### config.mk
export PLATFORM = asap7
export DESIGN_NAME = font_glyph_renderer
export DESIGN_NICKNAME = d
export VERILOG_FILES = /design/src/rtl/font_glyph_renderer.sv
export SDC_FILE = /design/constraint.sdc
export NUM_CORES = 1
export LEC_CHECK = 0
export BUFFER_PORTS_ARGS = -buffer_cell BUFx2_ASAP7_75t_R
export CAP_MARGIN = 30
export CORE_UTILIZATION = 40
export CORNER = TC
export DETAILED_ROUTE_END_ITERATION = 8
export PLACE_DENSITY_LB_ADDON = 0.05
export SYNTH_ARGS = -nofsm -noshare
export SYNTH_HDL_FRONTEND = slang
export SYNTH_SLANG_ARGS = --single-unit
### constraint.sdc
# times in ps, capacitances in fF
create_clock -name clk -period 880 [get_ports clk]
set_clock_uncertainty 15 [all_clocks]
set_input_delay 132 -clock clk [delete_from_list [all_inputs] [get_ports clk]]
set_output_delay 132 -clock clk [all_outputs]
set_load 1 [all_outputs]
### src/rtl/font_glyph_renderer.sv
// Font glyph renderer: reads one glyph row at a time from a synchronous font ROM
// and streams its pixels MSB first over a valid/ready handshake. Row r+1 is
// prefetched into a next-row buffer while row r shifts, so rows run back to back.
module font_glyph_renderer #(
  parameter int GLYPH_ROWS = 16,
  parameter int ROW_BITS   = 32
) (
  input  logic                clk,
  input  logic                reset_n,
  input  logic                req_valid,
  output logic                req_ready,
  input  logic [3:0]          req_glyph,
  output logic [7:0]          rom_ad,
  output logic                rom_ce,
  output logic                rom_oce,
  input  logic [ROW_BITS-1:0] rom_dout,
  output logic                pix_valid,
  input  logic                pix_ready,
  output logic                pix_data,
  output logic                pix_eol,
  output logic                pix_eog
);

  localparam logic [4:0] LAST_COL = 5'(ROW_BITS - 1);
  localparam logic [3:0] LAST_ROW = 4'(GLYPH_ROWS - 1);

  typedef enum logic [1:0] {
    IDLE  = 2'd0,
    FIRST = 2'd1,
    LOAD  = 2'd2,
    SHIFT = 2'd3
  } state_t;

  state_t              state;
  logic [3:0]          glyph;
  logic [4:0]          col;
  logic [3:0]          row;
  logic [ROW_BITS-1:0] shreg;
  logic [ROW_BITS-1:0] nbuf;
  logic                nbuf_full;
  logic                pf_p1;

  // Request, ROM read sequencing, row prefetch and pixel shifting in one registered FSM
  always_ff @(posedge clk or negedge reset_n) begin
    if (!reset_n) begin
      state     <= IDLE;
      req_ready <= 1'b0;
      pix_valid <= 1'b0;
      glyph     <= '0;
      col       <= '0;
      row       <= '0;
      shreg     <= '0;
      nbuf      <= '0;
      nbuf_full <= 1'b0;
      pf_p1     <= 1'b0;
      rom_ce    <= 1'b0;
      rom_ad    <= '0;
    end else begin
      // Read strobes are single-cycle pulses; address is parked at zero otherwise
      rom_ce <= 1'b0;
      rom_ad <= '0;
      // A prefetch read issued last cycle has its data on rom_dout now
      pf_p1  <= rom_ce && (state == SHIFT);
      if (pf_p1 && !nbuf_full) begin
        nbuf      <= rom_dout;
        nbuf_full <= 1'b1;
      end

      case (state)
        IDLE: begin
          req_ready <= 1'b1;
          if (req_valid && req_ready) begin
            glyph     <= req_glyph;
            req_ready <= 1'b0;
            col       <= '0;
            row       <= '0;
            rom_ce    <= 1'b1;
            rom_ad    <= {req_glyph, 4'd0};
            state     <= FIRST;
          end
        end

        FIRST: state <= LOAD;

        LOAD: begin
          shreg     <= rom_dout;
          pix_valid <= 1'b1;
          state     <= SHIFT;
          if (GLYPH_ROWS > 1) begin
            rom_ce <= 1'b1;
            rom_ad <= {glyph, 4'd1};
          end
        end

        SHIFT: begin
          if (pix_ready) begin
            if (col == LAST_COL) begin
              col <= '0;
              if (row == LAST_ROW) begin
                row       <= '0;
                nbuf_full <= 1'b0;
                pix_valid <= 1'b0;
                req_ready <= 1'b1;
                state     <= IDLE;
              end else begin
                row       <= row + 4'd1;
                shreg     <= nbuf;
                nbuf_full <= 1'b0;
                // Prefetch the row after the one being entered, unless it is the last
                if ((row + 4'd1) < LAST_ROW) begin
                  rom_ce <= 1'b1;
                  rom_ad <= {glyph, row + 4'd2};
                end
              end
            end else begin
              col   <= col + 5'd1;
              shreg <= {shreg[ROW_BITS-2:0], 1'b0};
            end
          end
        end

        default: state <= IDLE;
      endcase
    end
  end

  assign rom_oce  = 1'b1;
  assign pix_data = shreg[ROW_BITS-1];
  assign pix_eol  = pix_valid && (col == LAST_COL);
  assign pix_eog  = pix_eol && (row == LAST_ROW);

endmodule

Yosys cells after proc, flatten, opt, wreduce, memory -nomap -nowiden:

Cells that the tools add are included.

* add/subtract/negate cells: 3
* multiplexer cells: 43
* equality and inequality tests: 10
* magnitude comparators: 1
* reduce and logical (&&, ||, !) cells: 16

Operators by type and width (count)
* 32-bit two-way mux: 3
* 32-bit one-hot mux with 2 select lines: 1
* 8-bit two-way mux: 5
* 8-bit one-hot mux with 3 select lines: 1
* 1-bit two-way mux: 16
* 4-bit two-way mux: 4
* 4-bit AND reduction: 4
* 5-bit two-way mux: 3
* 5-bit one-hot mux with 2 select lines: 1
* 2-bit two-way mux: 4
* 2-bit one-hot mux with 4 select lines: 1
* 4-bit one-hot mux with 2 select lines: 1
* 3-bit AND reduction: 2
* 5-bit by 1-bit adder with 5-bit output (second input constant): 1
* 5-bit equality test (second input constant): 1
* 1-bit logical AND: 5
* 4-bit by 1-bit adder with 4-bit output (second input constant): 1
* 4-bit by 2-bit adder with 4-bit output (second input constant): 1
* 2-bit equality test (second input constant): 2
* 4-bit equality test (second input constant): 1
* 4-bit less-than comparator (second input constant): 1
* 2-bit by 1-bit != test with 1-bit output (second input constant): 2
* 2-bit != test (second input constant): 2
* 1-bit one-hot mux with 2 select lines: 2
* 7 further kinds: 8

* word-level logic and storage cells: 85
* input bits: 40
* register bits: 92
* output and inout bits: 15

Logic depth before layout (Yosys ltp):

Gate-level depths: netlist of the first run.

* depth after elaboration: 7
* mapped depth: 7
* depth with buffers taken out: 5

Worst setup path before layout of the first run:

Ideal clock, no wire load.

* path type: register -> output
* start point: reg col[0]
* end point: out pix_eog
* arrival: 204.4 ps
* path slack: 528.6 ps
* path buffers: 1
* required time: 733.0 ps
* cell stages (with the launch flop): 5
* path through: DFFASRHQNx1 OR5x1 BUFx3 OR3x2 NOR2x1

* word-level cells in the longest chain between the ends: 3

Ends and longest elaborated chain
* from (decl): line 36 `logic [4:0] col;`
* from (signal assigned): line 116 `col <= col + 5'd1;`
* 5-bit equality test: line 129 `assign pix_eol = pix_valid && (col == LAST_COL);`
* 1-bit logical AND: line 129
* 1-bit logical AND: line 130 `assign pix_eog = pix_eol && (row == LAST_ROW);`
* to (decl): line 21 `output logic pix_eog`

Every way passes these cells.

Worst setup path in the final report of the first run:

* start point: reg col[0]
* end point: out pix_eol

* word-level cells in the longest chain between the ends: 2

Ends and longest elaborated chain
* 5-bit equality test: line 129
* 1-bit logical AND: line 129
* to (decl): line 20 `output logic pix_eol,`

Every way passes these cells.

==> flow_metrics.py, run 1 <==
metrics = {
    "synth": {
        "synth_warnings": 1,
        "dominant_combinational_cell_family_by_area_after_synthesis": "simple AND/OR/NAND/NOR gates",
        "synthesized_instance_count": 456,
        "synth.ff_latch_count": 92,
        "synth.yosys.seq_area_share_pct": 51.3,
        "ys_dominant_reg_cell": "DFFASRHQNx1_ASAP7_75t_R",
        "syn_avg_cell_area_um2": 0.149,
        "yosys.area_share.adder_pct": 0,
        "async_flop_share_pct": 100,
        "post_synthesis_cell_area_um2": 68.0,
        "unique_masters_post_synth": 28,
        "synth_top_cell_by_area": "DFFASRHQNx1_ASAP7_75t_R",
        "synth_area_leaders": "DFFASRHQNx1_ASAP7_75t_R (51%), OR3x1_ASAP7_75t_R (8.5%), AOI21x1_ASAP7_75t_R (6.9%), AO21x1_ASAP7_75t_R (5.5%), AND4x2_ASAP7_75t_R (5.0%)",
        "synth_xor_xnor_area_share_pct": 0.472,
        "synth_compound_area_share_pct": 15.6,
        "simple_gate_portion_of_the_synthesized_area_pct": 26.3,
        "synth_top_area_share_pct": 51.3,
    },
    "place": {
        "place.detailed.hpwl_um": 792,
        "place_congestion": 0.537,
        "dp_worst_setup_slack_ps": 476,
        "port_buffers": 53,
    },
    "global_routing": {
        "grt_first_pass_wirelength_um": 2070,
        "grt_use_total_pct": 7.05,
        "grt_start_max_net_pins": 65,
        "number_of_global_route_vias_before_repair": 4259,
        "grt-ovfl-total": 0,
    },
    "timing": {
        "setup_repair_after_global_routing_missed_its_margin": "false",
        "totalNegativeSetupSlack_ps": 0,
        "timing_worst_slew_pin_value_ps": 231,
        "layout_worst_path_cycle_share_pct": 51.4,
        "setup_ws_ps": 427,
        "max_slew_margin_pct": 27.9,
        "finalMaxSlewViolations": 0,
        "min_period_ps": 453,
        "report.final.hold_viol_count": 0,
        "finalSetupViolCount": 0,
        "fmax_mhz": 2210,
    },
    "drt": {
        "number_of_violations_reported_at_the_end_of_detailed_routing_iteration_0": 156,
        "avgViaCountPerCell": 6.72,
        "routed-wl-m3_um": 605,
        "routedLengthm2_um": 546,
        "detail_route.wirelength_um": 1280,
        "post-route-drc-count": 0,
        "drt_pass1_iterations": 4,
        "wl_m4_um": 87,
        "drtAntennaViolNets": 0,
        "vias": 4578,
        "drt-wirelength-per-cell_um": 1.88,
    },
    "clocking": {
        "path_clk_slew_ps": 28,
        "post_cts_hold_buffers": 0,
        "post_cts.repair.setup_buffers": 0,
        "cts.htree.levels": 3,
        "tritoncts_num_sinks": 92,
        "clock_tree_root": "BUFx4_ASAP7_75t_R",
        "post_cts_resized": 0,
        "cts_max_path_buffers": 2,
        "worstSkewPairLatency_ps": 67,
        "cts_buffers": 9,
        "cts_tree": "done",
    },
    "final_layout": {
        "nNetsFinal": 622,
        "fillerInstances": 886,
        "layout-drive-gt1-share_pct": 22.5,
        "diodes": 0,
        "flow.area_growth_from_synthesis_pct": 15.2,
    },
    "floorplan": {
        "floorplan.initialDensity_pct": 41.3,
        "row_count": 47,
        "vert_die_dim_um": 15.0,
        "design.core.area_um2": 164,
        "die-area_um2": 226,
        "ioPinCount": 55,
        "dieWidth_um": 15.0,
    },
    "critical_path": {
        "critPathCaptureType": "output port",
        "critical_path.slowest_cell": "DFFASRHQNx1_ASAP7_75t_R",
        "worstReg2RegEnd": "shreg[10]",
        "worst_ep_required_time_ps": 733,
        "arrival_ps": 306,
        "path_delay_family": "flip-flops",
        "worst_path_largest_cell_delay_ps": 83,
        "critical_path_class": "reg2out",
        "highest_fanout_seen_on_the_critical_path": 35,
        "timing.critical_path.depth": 4,
        "reg2reg_setup_slack_ps": 470,
        "worst_r2r_path_depth": 5,
        "cp-start-kind": "flop",
        "timing.rr.start": "state[1]",
        "critPathBufInv": 2,
        "worstPathCellList": "OR5x1 > BUFx3 > NOR2x1 > BUFx2",
    },
    "power_and_ir_drop": {
        "ir_drop_mv": 1.79,
        "power_per_cell_area_nw_per_um2": 6070,
        "power.leakage_nw": 50.3,
    },
    "min_path": {
        "min_delay_path_depth": 1,
        "hold_end": "shreg[14]",
        "hp-class": "reg2reg",
        "worstHoldStart": "shreg[14]",
    },
    "flow_run": {
        "max_cap_violations": 0,
    },
    "outcome": {
        "result_of_the_run": "finished, final reports clean",
    },
}
==> area by class of cell <==
class / instances / area [um^2] / area share (%)
repair buffers: 59 / 4.75 / 6.07
inverters: 30 / 1.31 / 1.68
well taps: 94 / 2.74 / 3.50
flip-flops and latches: 92 / 34.9 / 44.6
multi-input cells: 297 / 28.8 / 36.8
tie cells: 93 / 4.07 / 5.20
clock inverters: 6 / 0.569 / 0.726
clock buffers: 10 / 1.12 / 1.43
==> metrics by stage <==
stage | instances | power, mW | area, um^2 | util (%) | hold slack (ps)
2_1_floorplan | 548 | 0.387 | 72.0 | - | 40.1
3_3_place_gp | 664 | 0.405 | 76.2 | 46.3 | 41.7
3_5_place_dp | 664 | 0.406 | 76.2 | 46.3 | 42.1
4_1_cts | 680 | 0.479 | 77.8 | 47.3 | 40.8
5_1_grt | 681 | 0.495 | 78.3 | 47.6 | 42.4
6_report | 681 | 0.475 | 78.3 | 47.6 | 40.0
==> worst register-to-register path: stages (launching register included) <==
cell,delay (ps)
DFFASRHQNx1_ASAP7_75t_R,97
OR2x2_ASAP7_75t_R,86
BUFx3_ASAP7_75t_R,101
OR3x1_ASAP7_75t_R,57
AND4x2_ASAP7_75t_R,37
AOI21x1_ASAP7_75t_R,10
==> synth_stat cells (2+ instances only) <==
library cell and instances:
DFFASRHQNx1_ASAP7_75t_R 92, OR3x1_ASAP7_75t_R 66, AO21x1_ASAP7_75t_R 43, AOI21x1_ASAP7_75t_R 40
NOR2x1_ASAP7_75t_R 38, NAND2x1_ASAP7_75t_R 35, INVx1_ASAP7_75t_R 30, AND4x2_ASAP7_75t_R 29
BUFx2_ASAP7_75t_R 29, AND2x2_ASAP7_75t_R 13, AND3x1_ASAP7_75t_R 6, AO32x1_ASAP7_75t_R 6
OA21x2_ASAP7_75t_R 5, BUFx3_ASAP7_75t_R 4, BUFx6f_ASAP7_75t_R 3, AND4x1_ASAP7_75t_R 2
OA211x2_ASAP7_75t_R 2, OR2x2_ASAP7_75t_R 2, XOR2x2_ASAP7_75t_R 2
==> cell usage in the layout (no fill, tap or decap) <==
master and instances:
OA22x2_ASAP7_75t_R 1, AND2x2_ASAP7_75t_R 13, BUFx4_ASAP7_75t_R 9, AO21x1_ASAP7_75t_R 43, NOR2x1_ASAP7_75t_R 38, INVx3_ASAP7_75t_R 1, OA21x2_ASAP7_75t_R 5, AND4x1_ASAP7_75t_R 2
OR2x2_ASAP7_75t_R 2, BUFx2_ASAP7_75t_R 52, INVx5_ASAP7_75t_R 2, OR4x1_ASAP7_75t_R 1, AO21x2_ASAP7_75t_R 1, INVx6_ASAP7_75t_R 1, OR3x1_ASAP7_75t_R 66, AO211x2_ASAP7_75t_R 1
AO32x1_ASAP7_75t_R 6, TIEHIx1_ASAP7_75t_R 93, BUFx3_ASAP7_75t_R 6, OR3x2_ASAP7_75t_R 1, DFFASRHQNx1_ASAP7_75t_R 92, OAI22x1_ASAP7_75t_R 1, AND3x1_ASAP7_75t_R 6, OR5x1_ASAP7_75t_R 1
XOR2x2_ASAP7_75t_R 2, OA211x2_ASAP7_75t_R 2, OAI21x1_ASAP7_75t_R 1, INVx4_ASAP7_75t_R 2, BUFx10_ASAP7_75t_R 1, AOI21x1_ASAP7_75t_R 40, NAND2x1_ASAP7_75t_R 35, BUFx24_ASAP7_75t_R 1
INVx1_ASAP7_75t_R 30, AND4x2_ASAP7_75t_R 29
==> cell families (layout without fill, tap and decap cells) <==
logic type,after synthesis,in the layout
flip-flops,92,92
AO/OA/AOI/OAI,101,101
XOR/XNOR,2,2
AND/OR/NAND/NOR,194,194
buffers and inverters,66,105
other,1,93
==> power breakdown <==
part	leakage, nW	internal, mW	switching (mW)	total (mW)
registers	15.0	0.159	0.0331	0.192
clock network	2.07	0.0271	0.0459	0.0730
logic	33.3	0.0985	0.111	0.210
total	50.3	0.284	0.190	0.475
==> flip-flops by register name (all words and copies together), names as in the netlist <==
name and flops:
shreg 32, row 4, rom_ad 8, pix_valid 1, rom_ce 1, req_ready 1
pf_p1 1, glyph 4, col 5, nbuf_full 1, nbuf 32, state 2
==> worst max path at each step <==
stage	from	to	slack [ps]
final	col[0]	pix_eol	427
after global routing	col[0]	pix_eol	413
after CTS	col[0]	pix_eol	424
after detailed placement	state[1]	shreg[0]	476
after global placement	state[1]	shreg[0]	478
after floorplan	col[0]	pix_eog	529
==> per-layer routing <==
metal  track usage (%)  part of all wire [%]
M7                   0                     0
M3                13.7                    47
M5                2.53                   3.3
M2                16.4                    43
M6                   0                     0
M4                2.02                   6.8
Power figures use the tool's default switching activity.
==> inputs of run 2 (changes only) <==
--- a/config.mk
+++ b/config.mk
@@ -5,6 +5,7 @@
 export SDC_FILE = /design/constraint.sdc
 export NUM_CORES = 1
 export LEC_CHECK = 0
+export ABC_AREA = 1
 export BUFFER_PORTS_ARGS = -buffer_cell BUFx2_ASAP7_75t_R
 export CAP_MARGIN = 30
 export CORE_UTILIZATION = 40
==> constraint.sdc (replaced) <==
# times in ps, capacitances in fF
create_clock -name clk -period 365 [get_ports clk]
set_clock_uncertainty 15 [all_clocks]
set_input_delay 54.75 -clock clk [delete_from_list [all_inputs] [get_ports clk]]
set_output_delay 54.75 -clock clk [all_outputs]
set_load 1 [all_outputs]
==> flow_metrics.py, run 2 <==
metrics = {
    "drt": {
        "drt-wirelength-per-cell_um": 1.68,
        "drt_pass1_iterations": 3,
        "vias": 5068,
        "detail_route.wirelength_um": 1430,
        "number_of_violations_reported_at_the_end_of_detailed_routing_iteration_0": 96,
        "drtAntennaViolNets": 0,
        "avgViaCountPerCell": 5.97,
        "post-route-drc-count": 0,
    },
    "synth": {
        "syn_avg_cell_area_um2": 0.136,
        "post_synthesis_cell_area_um2": 78.5,
        "yosysMostFrequentCell": "NAND2x1_ASAP7_75t_R",
        "synthesized_instance_count": 577,
        "unique_masters_post_synth": 24,
        "synth.yosys.seq_area_share_pct": 44.4,
        "ys_dominant_reg_cell": "DFFASRHQNx1_ASAP7_75t_R",
        "synth_area_leaders": "DFFASRHQNx1_ASAP7_75t_R (44%), OAI21x1_ASAP7_75t_R (12%), NAND2x1_ASAP7_75t_R (11%), NOR2x1_ASAP7_75t_R (8.4%), INVx1_ASAP7_75t_R (5.2%)",
        "synth_top_area_share_pct": 44.4,
        "synth.ff_latch_count": 92,
        "post_synth_most_frequent_cells": "NAND2x1_ASAP7_75t_R (96), INVx1_ASAP7_75t_R (94), DFFASRHQNx1_ASAP7_75t_R (92), OAI21x1_ASAP7_75t_R (82), NOR2x1_ASAP7_75t_R (75)",
        "synth_warnings": 1,
        "synth_top_cell_by_area": "DFFASRHQNx1_ASAP7_75t_R",
        "async_flop_share_pct": 100,
    },
    "global_routing": {
        "grt_use_total_pct": 7.11,
        "grt_first_pass_wirelength_um": 2370,
        "number_of_global_route_vias_before_repair": 4859,
        "grt-ovfl-total": 0,
        "grt_start_max_net_pins": 65,
    },
    "clocking": {
        "path_clk_slew_ps": 27,
        "clock_tree_root": "BUFx4_ASAP7_75t_R",
        "cts_tree": "done",
        "tritoncts_num_sinks": 92,
        "cts_max_path_buffers": 2,
        "cts.htree.levels": 3,
        "worstSkewPairLatency_ps": 66,
        "cts_buffers": 9,
    },
    "outcome": {
        "result_of_the_run": "finished, final reports clean",
    },
    "timing": {
        "setup_repair_after_global_routing_missed_its_margin": "false",
        "max_slew_margin_pct": 63.2,
        "report.final.hold_viol_count": 0,
        "finalMaxSlewViolations": 0,
        "timing_worst_slew_pin_value_ps": 118,
        "min_period_ps": 340,
        "layout_worst_path_cycle_share_pct": 93.3,
        "finalSetupViolCount": 0,
        "fmax_mhz": 2940,
        "totalNegativeSetupSlack_ps": 0,
    },
    "critical_path": {
        "cp-start-kind": "flop",
        "arrival_ps": 375,
        "reg2reg_setup_slack_ps": 25,
        "highest_fanout_seen_on_the_critical_path": 23,
        "critical_path.endpoint": "state[0]",
        "timing.rr.start": "state[0]",
        "critical_path_class": "reg2reg",
        "worst_ep_required_time_ps": 399,
        "worstReg2RegEnd": "state[0]",
        "worst_r2r_path_depth": 6,
        "crit_start": "state[0]",
        "critPathCaptureType": "flop",
    },
    "final_layout": {
        "nNetsFinal": 785,
        "seq_area_um2": 34.9,
        "fillerInstances": 1050,
        "final_common_cell": "NAND2x1_ASAP7_75t_R",
        "diodes": 0,
        "multiInputGateArea_um2": 36.8,
        "layout-drive-gt1-share_pct": 20.1,
        "reg_top3": "nbuf (32), shreg (32), rom_ad (8)",
        "layout_common_cells": "NAND2x1_ASAP7_75t_R (96), INVx1_ASAP7_75t_R (94), TIEHIx1_ASAP7_75t_R (93), DFFASRHQNx1_ASAP7_75t_R (92), OAI21x1_ASAP7_75t_R (82)",
        "flow.area_growth_from_synthesis_pct": 17.3,
    },
    "min_path": {
        "worstHoldStart": "req_glyph[3]",
        "hp-class": "in2reg",
    },
    "floorplan": {
        "ioPinCount": 55,
        "vert_die_dim_um": 16.0,
        "dieWidth_um": 16.0,
        "design.core.area_um2": 193,
        "row_count": 51,
        "floorplan.initialDensity_pct": 40.8,
        "die-area_um2": 256,
    },
    "power_and_ir_drop": {
        "p_int_mw": 0.581,
        "power_per_cell_area_nw_per_um2": 10300,
        "clock_power_share_pct": 17.8,
        "power.leakage_nw": 67.4,
        "power.sequential.fraction_pct": 43.2,
        "power.switching_fraction_pct": 38.7,
        "share_comb_of_total_power_pct": 38.9,
        "ir_drop_mv": 3.16,
        "p_sw_mw": 0.367,
        "total_power_mw": 0.947,
    },
    "place": {
        "port_buffers": 53,
        "place_congestion": 0.560,
        "place.detailed.hpwl_um": 965,
    },
    "flow_run": {
        "max_cap_violations": 0,
    },
}
-- run 2: worst min path at each step --
stage	depth (start not counted)	slack, ps	endpoint
2_1_floorplan	0	19	col[0]
3_3_place_gp	1	42	nbuf_full
3_5_place_dp	1	42	nbuf_full
4_1_cts	4	7	glyph[3]
5_1_grt	4	5	glyph[1]
6_report	4	9	glyph[3]
-- run 2: cell families (layout without fill, tap and decap cells) --
group,after synthesis,in the layout,synth area share [%]
AO/OA/AOI/OAI,144,144,20.3
other,1,93,0.0557
buffers and inverters,125,203,8.69
flip-flops,92,92,44.4
AND/OR/NAND/NOR,214,214,26.4
XOR/XNOR,1,1,0.204
-- run 2: routing by layer --
metal,vias to the layer above,routed length [um],GRT usage [%]
M4,39,72,1.71
M5,0,44,2.34
M1,2016,-,-
M7,-,0,0
M3,170,690,13.6
M6,0,0,0
M2,2843,617,17.2
-- run 2: power by group through the flow --
stage / logic, mW / registers [mW] / clock network [mW]
2_1_floorplan: 0.319 / 0.409 / 0
3_3_place_gp: 0.356 / 0.419 / 0
3_5_place_dp: 0.358 / 0.420 / 0
4_1_cts: 0.370 / 0.411 / 0.173
5_1_grt: 0.391 / 0.416 / 0.182
6_report: 0.369 / 0.410 / 0.169
-- run 2: layout make-up --
cell class                      instances  share of cell area, %
Multi-Input combinational cell        359                   39.9
Timing Repair Buffer                   93                   8.20
Inverter                               97                   4.73
Tap cell                              102                   3.23
Clock buffer                           12                   1.52
Clock inverter                          1                 0.0950
Sequential cell                        92                   37.9
Tie cell                               93                   4.42
-- run 2: critical path, cell delays in order (launching register included) --
cell and delay, ps:
DFFASRHQNx1_ASAP7_75t_R 83, NOR2x2_ASAP7_75t_R 39, BUFx4f_ASAP7_75t_R 54, INVx4_ASAP7_75t_R 41, AOI21x1_ASAP7_75t_R 43, NOR2x2_ASAP7_75t_R 27, NAND3x1_ASAP7_75t_R 17
-- run 2: per-stage QoR --
stage                     std cells  cell area, um^2  hold slack, ps  util, %  setup slack [ps]
after floorplan                 669             82.6            18.6        -              55.7
after detailed placement        812             88.7            42.0     46.1             -8.01
after global placement          812             88.7            41.6     46.1             -1.90
after CTS                       848             92.0            7.27     47.8              5.56
after global routing            849             92.1            5.06     47.8              9.18
final                           849             92.1            9.42     47.8              24.6
-- run 2: timing repair --
action	in CTS	in global routing
hold buffers	20	0
setup buffers	3	1
resized for setup	1	3
hold endpoints to repair	48	0
endpoints found under the setup margin	5	5
pin swaps	1	1
==> inputs of run 3 (changes only) <==
--- a/config.mk
+++ b/config.mk
@@ -8,6 +8,7 @@
 export ABC_AREA = 1
 export BUFFER_PORTS_ARGS = -buffer_cell BUFx2_ASAP7_75t_R
 export CAP_MARGIN = 30
+export CORE_ASPECT_RATIO = 1.75
 export CORE_UTILIZATION = 40
 export CORNER = TC
 export DETAILED_ROUTE_END_ITERATION = 8
==> constraint.sdc (replaced) <==
# times in ps, capacitances in fF
create_clock -name clk -period 340 [get_ports clk]
set_clock_uncertainty 15 [all_clocks]
set_input_delay 51 -clock clk [delete_from_list [all_inputs] [get_ports clk]]
set_output_delay 51 -clock clk [all_outputs]
set_load 1 [all_outputs]
==> flow_metrics.py, run 3 (synthesis gave the netlist of run 2 again) <==
metrics = {
    "critical_path": {
        "worst_ep_required_time_ps": 274,
        "worst_r2r_path_depth": 6,
        "highest_fanout_seen_on_the_critical_path": 5,
        "arrival_ps": 259,
        "critPathCaptureType": "output port",
        "cp-start-kind": "flop",
        "critical_path_class": "reg2out",
        "timing.rr.start": "state[0]",
        "crit_start": "col[1]",
    },
    "timing": {
        "layout_worst_path_cycle_share_pct": 95.7,
        "max_slew_margin_pct": 57.1,
        "report.final.hold_viol_count": 0,
        "totalNegativeSetupSlack_ps": 0,
        "finalSetupViolCount": 0,
        "finalMaxSlewViolations": 0,
        "timing_worst_slew_pin_value_ps": 137,
        "min_period_ps": 325,
        "setup_repair_after_global_routing_missed_its_margin": "false",
        "fmax_mhz": 3070,
    },
    "clocking": {
        "cts_tree": "done",
        "path_clk_slew_ps": 26,
        "worstSkewPairLatency_ps": 66,
        "cts_buffers": 9,
        "clock_tree_root": "BUFx4_ASAP7_75t_R",
        "cts_max_path_buffers": 2,
        "tritoncts_num_sinks": 92,
        "cts.htree.levels": 3,
    },
    "drt": {
        "number_of_violations_reported_at_the_end_of_detailed_routing_iteration_0": 69,
        "post-route-drc-count": 0,
        "detail_route.wirelength_um": 1490,
        "drt-wirelength-per-cell_um": 1.69,
        "avgViaCountPerCell": 5.75,
        "drtAntennaViolNets": 0,
        "drt_pass1_iterations": 3,
        "vias": 5085,
    },
    "global_routing": {
        "grt_start_max_net_pins": 65,
        "grt_use_total_pct": 7.32,
        "m3_resource_use_gr_pct": 16.2,
        "grt.m2_usage_pct": 15.2,
        "layer_with_the_highest_usage": "M3",
        "number_of_global_route_vias_before_repair": 5121,
        "grt_first_pass_wirelength_um": 2460,
        "grt-ovfl-total": 0,
        "grt_util_m4_pct": 1.44,
    },
    "place": {
        "place.detailed.hpwl_um": 1060,
        "place_congestion": 0.533,
        "port_buffers": 53,
    },
    "power_and_ir_drop": {
        "total_power_mw": 1.03,
        "power.leakage_nw": 67.1,
        "ir_drop_mv": 3.21,
        "power_per_cell_area_nw_per_um2": 11000,
    },
    "final_layout": {
        "final_common_cell": "NAND2x1_ASAP7_75t_R",
        "layout-drive-gt1-share_pct": 20.4,
        "nNetsFinal": 785,
        "diodes": 0,
        "layout_common_cells": "NAND2x1_ASAP7_75t_R (95), INVx1_ASAP7_75t_R (94), TIEHIx1_ASAP7_75t_R (93), DFFASRHQNx1_ASAP7_75t_R (92), OAI21x1_ASAP7_75t_R (82)",
        "flow.area_growth_from_synthesis_pct": 18.5,
        "fillerInstances": 1129,
        "reg_top3": "nbuf (32), shreg (32), rom_ad (8)",
    },
    "floorplan": {
        "die-area_um2": 259,
        "vert_die_dim_um": 20.5,
        "design.core.area_um2": 193,
        "dieWidth_um": 12.6,
        "row_count": 68,
        "floorplan.initialDensity_pct": 40.6,
        "ioPinCount": 55,
    },
    "outcome": {
        "result_of_the_run": "finished, final reports clean",
    },
    "flow_run": {
        "max_cap_violations": 0,
    },
    "min_path": {
        "hp-class": "in2async",
    },
}
[run 3: repair_timing]
item,CTS,global route
endpoints found under the setup margin,0,4
endpoints found under the hold margin,54,0
resized for setup,0,2
setup buffers,0,1
hold buffers,18,0
[run 3: per-stage QoR]
step / area (um^2) / util, % / setup WS (ps) / hold slack, ps / std cells
2_1_floorplan: 82.6 / - / 30.7 / 14.8 / 669
3_3_place_gp: 90.0 / 46.6 / 8.07 / 42.9 / 851
3_5_place_dp: 90.0 / 46.6 / 3.07 / 43.0 / 851
4_1_cts: 92.9 / 48.1 / 0.281 / 0.781 / 884
5_1_grt: 93.1 / 48.1 / 1.40 / 0.391 / 885
6_report: 93.1 / 48.1 / 14.6 / 0.237 / 885
[run 3: layout make-up]
class	instances	area, um^2	share of cell area, %
multi-input cells	359	36.9	39.6
clock buffers	14	1.52	1.63
flip-flops and latches	92	34.9	37.5
well taps	136	3.97	4.26
repair buffers	93	7.35	7.90
tie cells	93	4.07	4.37
clock inverters	1	0.0729	0.0783
inverters	97	4.36	4.68
[run 3: worst max-delay path, cell delays in order, from the launching register on]
cell and delay [ps]:
DFFASRHQNx1_ASAP7_75t_R 81, NOR2x2_ASAP7_75t_R 36, NAND2x2_ASAP7_75t_R 16, NOR2x1_ASAP7_75t_R 15, AND3x1_ASAP7_75t_R 26, BUFx2_ASAP7_75t_R 19
[run 3: final timing paths]
| kind | to | slack [ps] |
|---|---|---|
| max in group asynchronous | shreg[18] | 206 |
| max | pix_eog | 15 |
| min | nbuf[23] | 0.2 |
| max reg2reg | state[0] | 18 |
| min reg2reg | rom_ad[7] | 42 |
| min in group clk | glyph[3] | 7 |
[run 3: power breakdown]
part	total [mW]	switching, mW	internal [mW]
Combinational	0.405	0.238	0.168
Sequential	0.436	0.0555	0.381
Clock	0.184	0.105	0.0797
Total	1.03	0.398	0.628
[run 3: layer usage]
layer  part of all wire, %  wire [um]
M3                      54        814
M2                      38        565
M5                     3.5         53
M4                     4.1         61
M6                       0          0
M7                       0          0
